`src/rtl/fallthrough_fifo_hash_if.sv`:
```
// Bus bundle for fallthrough_fifo_hash: FIFO write/pop handshake plus the
// flow-tuple hash input and its two bloom-filter indices.
interface fallthrough_fifo_hash_if #(
  parameter int WIDTH        = 72,
  parameter int INPUT_WIDTH  = 96,
  parameter int OUTPUT_WIDTH = 19
);
  logic [WIDTH-1:0]        din;
  logic                    wr_en;
  logic                    rd_en;
  logic [WIDTH-1:0]        dout;
  logic                    full;
  logic                    nearly_full;
  logic                    empty;
  logic [INPUT_WIDTH-1:0]  data;
  logic [OUTPUT_WIDTH-1:0] hash_0;
  logic [OUTPUT_WIDTH-1:0] hash_1;

  // Upstream producer / consumer side.
  modport master (
    output din, wr_en, rd_en, data,
    input  dout, full, nearly_full, empty, hash_0, hash_1
  );

  // The FIFO + hash block itself.
  modport slave (
    input  din, wr_en, rd_en, data,
    output dout, full, nearly_full, empty, hash_0, hash_1
  );
endinterface

```
`src/rtl/fallthrough_fifo_hash.sv`:
```
// fallthrough_fifo_hash: first-word-fall-through FIFO ahead of the header
// parser, plus a combinational dual-index hash of a TCP flow tuple for the
// bloom filter. The two halves share only clk and reset.
// Optional macro FIFO_HASH_ERR_CHECK_EN enables simulation-only messages on
// a write while full and a pop while empty; datapath behaviour is unchanged.
module fallthrough_fifo_hash #(
  parameter int WIDTH          = 72,
  parameter int MAX_DEPTH_BITS = 3,
  parameter int INPUT_WIDTH    = 96,
  parameter int OUTPUT_WIDTH   = 19
) (
  input logic                     clk,
  input logic                     reset,
  fallthrough_fifo_hash_if.slave  bus
);

  localparam int DEPTH = 1 << MAX_DEPTH_BITS;
  localparam logic [MAX_DEPTH_BITS:0] DEPTH_CNT   = (MAX_DEPTH_BITS+1)'(DEPTH);
  localparam logic [MAX_DEPTH_BITS:0] NEARLY_CNT  = (MAX_DEPTH_BITS+1)'(DEPTH - 1);
  localparam int NUM_SLICES = (INPUT_WIDTH + OUTPUT_WIDTH - 1) / OUTPUT_WIDTH;
  localparam int PAD_WIDTH  = NUM_SLICES * OUTPUT_WIDTH;

  // ---------------------------------------------------------------------
  // FIFO
  // ---------------------------------------------------------------------
  logic [WIDTH-1:0]          mem [DEPTH];
  logic [MAX_DEPTH_BITS-1:0] wr_ptr;
  logic [MAX_DEPTH_BITS-1:0] rd_ptr;
  logic [MAX_DEPTH_BITS:0]   count;
  logic                      wr_accept;
  logic                      rd_accept;

  // A write while full is dropped even if a pop happens in the same cycle,
  // so acceptance looks only at the registered flags.
  assign wr_accept = bus.wr_en && !bus.full;
  assign rd_accept = bus.rd_en && !bus.empty;

  // Pointer and occupancy update; reset flushes the FIFO and beats wr/rd.
  // NOTE: sequential state uses non-blocking (<=) so every register samples
  // the pre-edge values of its neighbours regardless of statement order.
  always_ff @(posedge clk) begin
    if (reset) begin
      wr_ptr <= '0;
      rd_ptr <= '0;
      count  <= '0;
    end else begin
      if (wr_accept) wr_ptr <= wr_ptr + 1'b1;
      if (rd_accept) rd_ptr <= rd_ptr + 1'b1;
      case ({wr_accept, rd_accept})
        2'b10:   count <= count + 1'b1;
        2'b01:   count <= count - 1'b1;
        default: count <= count;
      endcase
    end
  end

  // Storage write port.
  // NOTE: the storage array has no reset; the pointers and count define
  // which entries are valid, so clearing the array would only add logic.
  always_ff @(posedge clk) begin
    if (!reset && wr_accept) mem[wr_ptr] <= bus.din;
  end

  // Fall-through head and flags, all derived from registered state.
  assign bus.dout        = mem[rd_ptr];
  assign bus.full        = (count == DEPTH_CNT);
  assign bus.nearly_full = (count >= NEARLY_CNT);
  assign bus.empty       = (count == '0);

`ifdef FIFO_HASH_ERR_CHECK_EN
`ifndef SYNTHESIS
  // Simulation-only misuse reporting.
  always_ff @(posedge clk) begin
    if (!reset) begin
      if (bus.wr_en && bus.full)
        $display("ERROR: fallthrough_fifo_hash write while full at time %0t", $time);
      if (bus.rd_en && bus.empty)
        $display("ERROR: fallthrough_fifo_hash read while empty at time %0t", $time);
    end
  end
`endif
`endif

  // ---------------------------------------------------------------------
  // Hash
  // ---------------------------------------------------------------------
  function automatic logic [OUTPUT_WIDTH-1:0] rotl(input logic [OUTPUT_WIDTH-1:0] v,
                                                   input int r);
    logic [2*OUTPUT_WIDTH-1:0] dbl;
    dbl = {v, v} << r;
    return dbl[2*OUTPUT_WIDTH-1 -: OUTPUT_WIDTH];
  endfunction

  logic [PAD_WIDTH-1:0]    padded;
  logic [OUTPUT_WIDTH-1:0] slice;
  logic [OUTPUT_WIDTH-1:0] h0;
  logic [OUTPUT_WIDTH-1:0] h1;

  // The final slice is partial; zero-extending the tuple handles it.
  assign padded = PAD_WIDTH'(bus.data);

  // Fold the slices: plain XOR for index 0, per-slice rotation for index 1.
  // NOTE: every always_comb output gets a default first so no path can
  // leave it unassigned and infer a latch.
  always_comb begin
    h0    = '0;
    h1    = '0;
    slice = '0;
    for (int i = 0; i < NUM_SLICES; i++) begin
      slice = padded[i*OUTPUT_WIDTH +: OUTPUT_WIDTH];
      h0    = h0 ^ slice;
      h1    = h1 ^ rotl(slice, i % OUTPUT_WIDTH);
    end
  end

  assign bus.hash_0 = h0;
  assign bus.hash_1 = h1;

endmodule

```
`src/flat_wrapper.sv`:
```
// flat-port wrapper written by rule: the top's interface ports become plain ports
module fallthrough_fifo_hash_flat 
#(
  parameter int WIDTH          = 72,
  parameter int MAX_DEPTH_BITS = 3,
  parameter int INPUT_WIDTH    = 96,
  parameter int OUTPUT_WIDTH   = 19
)
  (clk, reset, bus_din, bus_wr_en, bus_rd_en, bus_data, bus_dout, bus_full, bus_nearly_full, bus_empty, bus_hash_0, bus_hash_1);
  fallthrough_fifo_hash_if #(.WIDTH(WIDTH), .INPUT_WIDTH(INPUT_WIDTH), .OUTPUT_WIDTH(OUTPUT_WIDTH)) bus_i ();
  input logic clk;
  input logic reset;
  input wire logic [$bits(bus_i.din)-1:0] bus_din;
  input wire logic [$bits(bus_i.wr_en)-1:0] bus_wr_en;
  input wire logic [$bits(bus_i.rd_en)-1:0] bus_rd_en;
  input wire logic [$bits(bus_i.data)-1:0] bus_data;
  output wire logic [$bits(bus_i.dout)-1:0] bus_dout;
  output wire logic [$bits(bus_i.full)-1:0] bus_full;
  output wire logic [$bits(bus_i.nearly_full)-1:0] bus_nearly_full;
  output wire logic [$bits(bus_i.empty)-1:0] bus_empty;
  output wire logic [$bits(bus_i.hash_0)-1:0] bus_hash_0;
  output wire logic [$bits(bus_i.hash_1)-1:0] bus_hash_1;
  assign bus_i.din = bus_din;
  assign bus_i.wr_en = bus_wr_en;
  assign bus_i.rd_en = bus_rd_en;
  assign bus_i.data = bus_data;
  assign bus_dout = bus_i.dout;
  assign bus_full = bus_i.full;
  assign bus_nearly_full = bus_i.nearly_full;
  assign bus_empty = bus_i.empty;
  assign bus_hash_0 = bus_i.hash_0;
  assign bus_hash_1 = bus_i.hash_1;
  fallthrough_fifo_hash #(.WIDTH(WIDTH), .MAX_DEPTH_BITS(MAX_DEPTH_BITS), .INPUT_WIDTH(INPUT_WIDTH), .OUTPUT_WIDTH(OUTPUT_WIDTH)) u_core (.clk(clk), .reset(reset), .bus(bus_i));
endmodule
```
`config.mk`:
```
export PLATFORM = asap7
export DESIGN_NAME = fallthrough_fifo_hash_flat
export DESIGN_NICKNAME = d
export VERILOG_FILES = /design/src/rtl/fallthrough_fifo_hash_if.sv /design/src/rtl/fallthrough_fifo_hash.sv /design/src/flat_wrapper.sv
export SDC_FILE = /design/constraint.sdc
export NUM_CORES = 1
export LEC_CHECK = 0
export BUFFER_PORTS_ARGS = -buffer_cell BUFx2_ASAP7_75t_R
export CAP_MARGIN = 20
export CORE_AREA = 1 1 34.7 34.9
export CORNER = WC
export CTS_BUF_LIST = BUFx4_ASAP7_75t_R
export CTS_CLUSTER_SIZE = 30
export DETAILED_ROUTE_END_ITERATION = 7
export DIE_AREA = 0 0 35.7 35.9
export GPL_ROUTABILITY_DRIVEN = 0
export PLACE_DENSITY_LB_ADDON = 0.15
export SLEW_MARGIN = 0
export SYNTH_ARGS = -nofsm -noshare
export SYNTH_HDL_FRONTEND = slang
export SYNTH_SLANG_ARGS = --single-unit
```
`constraint.sdc`:
```
# times in ps, capacitances in fF
create_clock -name clk -period 362 [get_ports clk]
set_input_delay 0 -clock clk [delete_from_list [all_inputs] [get_ports clk]]
set_output_delay 0 -clock clk [all_outputs]
set_load 5 [all_outputs]
```
==> summary.txt, run 1 <==
Status
  – Status: finished with violations
  – Failing checks: negative setup slack

STA
  – Total negative slack: -40,077 ps
  – Unrepaired setup endpoints after global routing: true
  – Slew @ Worst Pin: between 100 and 150 ps
  – Final Max Slew Viols: 0
  – Final WS setup: -235 ps
  – Worst Clk Skew: around 15 ps
  – Fin. Hold Viols: 0
  – Setup violators final: 660
  – Achievable frequency: ~1.7 GHz
  – Slew headroom: between 60% and 70%
  – Final min period: 597 ps
  – Fin crit share: 165%

Global route
  – Global-route wire length before repair: 18.0 mm
  – Vias in the first global route: about 32k
  – Global-route usage over all layers: approximately 11%
  – Pin count of the biggest net entering global routing: 47
  – Gr ovfl total: 0

CTS
  – CTS tree: built
  – H-tree depth: 3
  – Insertion delay to the later sink of the worst-skew pair: roughly 170 ps
  – CTS root buf: BUFx4
  – Clock slew at the register clock pins of the worst setup and hold paths: between 20 and 30 ps
  – CTS Buf Count: 110
  – Sink Count: 589
  – Clock buffer depth: 3

Placement
  – Hpwl dp: between 7 and 8 mm
  – Pre-CTS setup slack: -50.2 ps
  – DP Area: roughly 470 um^2
  – Dpl cells: 4,143
  – Port Buffer Count: approximately 280

Synthesis
  – Post-synthesis async set-or-reset flop share: 0%
  – Sequential fraction of the synthesis area: a little under two fifths
  – #FFs+latches synth: 589
  – Syn nets: slightly below 4k
  – Mapped cell area: roughly 450 um^2
  – Syn Inst Count: 3,691
  – Netlist cell types: 30
  – Average cell area after synthesis: between 0.1 and 0.15 um^2
  – Ys flop type: DFFHQNx1
  – Syn. warnings: 1

Detailed routing
  – Post-Route WL: between 10 and 15 mm
  – 1st-iter DRT viols: 814
  – Initial DRT Pass Iterations: 6
  – Mean number of vias per cell: roughly 7.5
  – DR DRC count: 0
  – Routed vias: roughly 35k
  – Routed Antenna Nets: 0
  – WL per Instance: 2.56 um

Critical path
  – Worst EP required: roughly 360 ps
  – Startpoint Class: flop
  – Worst EP arrival: ~600 ps
  – CP Capture Type: output port
  – Crit path kind: reg -> out
  – Crit path max fanout: 17
  – Reg2Reg Depth: 6

Power and ir drop
  – Pwr/cell area: 9230 nW/um^2
  – Worst VDD drop: between 2 and 2.5 mV
  – LEAKAGE: 6920 nW

Final layout
  – Multi-input gate area: approximately 220 um^2
  – Area delta synth->final: 16.2%
  – Register area: between 150 and 200 um^2
  – Design Area, Final: between 500 and 600 um^2
  – Layout Utilization: 46.1%
  – Non-Filler Instances: around 4.7k
  – Final Net Count: 4,492
  – Fillers: 6,097
  – Share of layout cells above drive strength 1: 41.6%
  – Diodes inserted: 0

Floorplanning
  – Die Area: 1280 um^2
  – Die Width: 35.7 um
  – Num ports: approximately 290
  – Core Rows: 125
  – CORE AREA: about 1100 um^2
  – Die height: between 30 and 40 um
  – Initial Util: 39.7%

Flow run
  – # Max-Cap Violations: 0

Worst hold path
  – Hold path cells: 8
  – Worst hold path class: in -> reg
critical path, cell delays in order, from the launching register on:
cell and delay (ps):
DFFHQNx3 124, BUFx12f 42, BUFx6f 55, OA211x2 59, OR3x1 47, OA21x2 28, BUFx2 42
cells in the mapped netlist, types with 2 or more instances:
cell	number	area share, %
AO21x1	434	8.4
AND2x2	7	0.14
OR5x1	2	0.052
AOI21x1	5	0.13
BUFx6f	3	0.097
NOR2x2	2	0.065
OA211x2	218	5.6
BUFx2	298	4.8
AND4x1	506	11
XNOR2x2	153	5.4
BUFx12f	28	1.6
NAND3x2	5	0.32
INVx1	583	5.7
BUFx3	29	0.56
AND3x1	80	1.6
AO21x2	284	6.4
XOR2x2	3	0.11
OA21x2	73	1.7
NAND2x1	219	4.3
OR4x1	2	0.045
OR3x1	80	1.6
NOR2x1	76	1.5
DFFHQNx1	589	38
OAI21x1	5	0.13
NAND2x2	2	0.065
state kept, by name, indices dropped and copies added, names as in the netlist, named ones only:
signal,count
u_core.rd_ptr,3
u_core.mem,576
u_core.count,4
u_core.wr_ptr,3
layout make-up:
type                       instances  area share (%)
sequential                       589            32.8
clock buffer                     172            3.35
inverter                         583            4.90
clock inverter                    28           0.315
tap                              313            1.74
multi-input combinational       2161            42.3
timing repair buffer             875            14.6
power breakdown:
part           total (mW)  switching [mW]  leakage, nW  internal, mW
Sequential           2.09           0.122         1610          1.97
Combinational        1.48           0.708         5010         0.770
Clock                1.26           0.588          304         0.672
Total                4.84            1.42         6920          3.41
final timing paths:
| kind | startpoint | endpoint | slack [ps] |
|---|---|---|---|
| min | reset | flop | 17 |
| max | flop | bus_dout[29] | -235 |
| max reg2reg | u_core.count[0] | u_core.mem[5][59] | -67 |
| min reg2reg | u_core.mem[0][17] | u_core.mem[0][17] | 82 |
layer usage:
metal	vias up	GRT usage, %	routed length, um
M2	19555	27.3	5140
M5	2	2.13	279
M4	287	2.06	946
M7	-	0	0
M1	13903	-	-
M6	0	0	0
M3	1737	22.0	5690
cell families after synthesis:
kind of cell | count (synthesis) | synth area share [%]
AND/OR/NAND/NOR | 983 | 21.0
buffers and inverters | 941 | 12.8
flip-flops | 589 | 38.1
XOR/XNOR | 156 | 5.55
AO/OA/AOI/OAI | 1022 | 22.5
per-stage QoR:
stage               total power [mW]  hold slack (ps)
finish                          4.84             16.8
global route                    5.00             2.43
CTS                             4.85             3.81
detailed placement              3.55             72.4
global placement                3.55             71.9
floorplan                       3.28             28.1
placed cells by master (no fill, tap or decap), drive strengths merged:
cell and n:
AND2 8, AND3 80, AND4 506, AO21 718
AO22 1, AO31 1, AOI21 5, BUF 1047
DFFHQN 589, INV 611, NAND2 221, NAND3 5
NOR2 78, OA21 73, OA211 218, OA31 1
OAI21 5, OR2 1, OR3 80, OR4 2
OR5 2, XNOR2 153, XOR2 3
repair_timing:
action / in CTS / in global routing
hold buffers: 373 / 0
setup endpoints to repair: 661 / 661
gates resized for setup: 59 / 30
endpoints found under the hold margin: 589 / 0
pin swaps: 0 / 2
cloned: 0 / 0
setup buffers: 5 / 0
(Power assumes the default switching activity.)
==> run 2, diff against run 1 <==
--- a/config.mk
+++ b/config.mk
@@ -15,6 +15,7 @@
 export DIE_AREA = 0 0 35.7 35.9
 export GPL_ROUTABILITY_DRIVEN = 0
 export PLACE_DENSITY_LB_ADDON = 0.15
+export SKIP_CTS_REPAIR_TIMING = 1
 export SLEW_MARGIN = 0
 export SYNTH_ARGS = -nofsm -noshare
 export SYNTH_HDL_FRONTEND = slang
==> constraint.sdc (replaced) <==
# times in ps, capacitances in fF
create_clock -name clk -period 530 [get_ports clk]
set_input_delay 0 -clock clk [delete_from_list [all_inputs] [get_ports clk]]
set_output_delay 0 -clock clk [all_outputs]
set_load 5 [all_outputs]
==> run 2 against run 1 <==
Net effect: the flow still finishes with violations (negative setup slack); utilization is 1.1 points higher; sequential share of layout area is 0.74 points lower; clock power is 32% lower; count of clock-buffer cells in the layout is 3 lower; first-iteration DRC count is 12% higher; non-clock buffer count is 77 higher; design area is 2.3% higher; clock skew is 0.48 ps lower; routed wire length is 7.1% higher; die area stayed put; worst setup slack better by 150 ps; via count is 4.0% higher.
==> summary.txt, run 2 (synthesis results as in run 1) <==
Status
  – Status: finished with violations
  – Failing checks: negative setup slack

Placement
  – Pre-CTS setup slack: 63.5 ps (+114 ps)
  – Hpwl dp: 6.69 mm (-12%)
  – Port Buffer Count: 284 (unchanged)

Detailed routing
  – DR DRC count: 0 (unchanged)
  – Wl on M2: 5.37 mm (+4.4%)
  – Mean number of vias per cell: 7.70 (+2.4%)
  – Post-Route WL: 12.9 mm (+7.1%)
  – Routed Antenna Nets: 0 (unchanged)
  – Routed vias: 36.9k (+4.0%)
  – Initial DRT Pass Iterations: 4 (-2)
  – Top Layer Used: M5
  – 1st-iter DRT viols: 908 (+12%)
  – Routed wl M4: 1.22 mm (+29%)
  – WL per Instance: 2.70 um (+5.5%)
  – M3 wire len: 6.02 mm (+5.7%)

Global route
  – Global-route usage over all layers: 10.9% (-0.15 points)
  – Pin count of the biggest net entering global routing: 82 (+74%)
  – Global-route wire length before repair: 17.5 mm (-2.4%)
  – Vias in the first global route: 29.9k (-5.8%)
  – Gr ovfl total: 0 (unchanged)

Critical path
  – Worst path max stage delay: 125 ps (about the same)
  – Worst EP arrival: 611 ps (+13 ps)
  – Crit-path cells: BUFx6f > BUFx16f > BUFx16f > OA211x2 > OR3x1 > OA21x2 > BUFx6f
  – Flop-to-flop setup slack: 17 ps (+83 ps)
  – Slowest cell on crit path: DFFHQNx3
  – Crit path kind: reg -> out
  – Crit path max fanout: 11 (-6)
  – Startpoint Class: flop
  – RR Startpoint: u_core.wr_ptr[0]
  – Worst EP required: 530 ps (+168 ps)
  – CP Capture Type: output port

Final layout
  – Largest reg by FF count: u_core.mem
  – Flip-flop count of the largest register after layout: 576 (unchanged)
  – Share of layout cells above drive strength 1: 42.6% (+0.96 points)
  – Most common cell after layout, fill and taps aside: BUFx2
  – Final Net Count: 4,567 (+1.7%)
  – Diodes inserted: 0 (unchanged)
  – Most frequent cells in the layout: BUFx2, DFFHQNx1, INVx1
  – Multi-input gate area: 222 um^2 (about the same)
  – Area delta synth->final: 18.9%
  – Largest regs: u_core.mem: 576 flops, u_core.count: 4 flops
  – Fillers: 6,093 (-0.066%)
  – Register area: 172 um^2 (unchanged)

Floorplanning
  – Die Width: 35.7 um (unchanged)
  – Die height: 35.9 um (unchanged)
  – CORE AREA: 1140 um^2 (unchanged)
  – Num ports: 285 (unchanged)
  – Die Area: 1280 um^2 (unchanged)
  – Initial Util: 39.7% (unchanged)
  – Core Rows: 125 (unchanged)

STA
  – Fin. Hold Viols: 0 (unchanged)
  – Total negative slack: -4567 ps (+35,510 ps)
  – Final hold slack: 22.6 ps (+5.85 ps)
  – Worst Clk Skew: 14.6 ps (-0.475 ps)
  – Final min period: about 610 ps
  – Unrepaired setup endpoints after global routing: true
  – Achievable frequency: 1.64 GHz
  – Setup violators final: 72 (-89%)
  – Slew @ Worst Pin: 247 ps (+121 ps)
  – Final WS setup: -80.7 ps (+155 ps)
  – Final Max Slew Viols: 0 (unchanged)
  – Slew headroom: 22.8% (-38 points)
  – Fin crit share: 115%

CTS
  – Clock buffer depth: 3 (unchanged)
  – CTS Buf Count: 108 (-1.8%)
  – Clock slew at the register clock pins of the worst setup and hold paths: 27 ps (-2 ps)
  – Sink Count: 589 (unchanged)
  – CTS root buf: BUFx4
  – CTS tree: built
  – Insertion delay to the later sink of the worst-skew pair: 172 ps (about the same)
  – H-tree depth: 3 (unchanged)

Power and ir drop
  – LEAKAGE: 7290 nW (+5.4%)
  – Worst VDD drop: 1.51 mV (-37%)
  – Pwr/cell area: 6310 nW/um^2 (-32%)

Flow run
  – # Max-Cap Violations: 0 (unchanged)

Worst hold path
  – Worst hold path class: in -> reg
  – Worst Hold Launch: bus_din[63]
run 2: cell types whose count changed in the layout (fill, tap and decap cells not counted), sizes merged:
cell	previous run	this run
INV	611	609
BUF	1047	1121
run 2: routing by layer:
layer	vias up	track usage [%]
M1	14049	-
M4	318	2.43
M7	-	0
M3	2138	21.1
M2	20397	27.1
M5	0	2.33
M6	0	0
run 2: worst max-delay path: cells and delay by family (launching register included):
kind                   cells  cell delay (ps)
and+or+nand+nor            1               48
DFF                        1              125
AOI/OAI and AO/OA          2               89
buffers and inverters      4              158
run 2: report_power, final:
group | leakage, nW | switching, mW | internal [mW]
Clock | 299 | 0.402 | 0.451
Sequential | 1610 | 0.0825 | 1.34
Combinational | 5390 | 0.506 | 0.587
Total | 7290 | 0.991 | 2.38
run 2: final timing paths:
kind | to | cells past startpoint
worst min-delay path | u_core.mem[1][63] | 8
worst min register to register | u_core.mem[0][17] | 1
worst max register to register | u_core.mem[0][65] | 7
worst max-delay path | bus_dout[62] | 7
run 2: final cells by class:
class	instances	area share (%)
repair buffers	952	16.6
inverters	583	4.81
multi-input cells	2161	41.4
flip-flops and latches	589	32.1
well taps	313	1.70
clock inverters	26	0.294
clock buffers	169	3.22
run 2: through the flow:
stage               power [mW]  util, %  instance area, um^2  cells
CTS                       3.23     42.2                  479   4234
detailed placement        2.40     40.6                  461   4039
global placement          2.40     40.6                  461   4039
global route              3.49     47.2                  536   4793
finish                    3.38     47.2                  536   4793
floorplan                 2.23        -                  451   3691
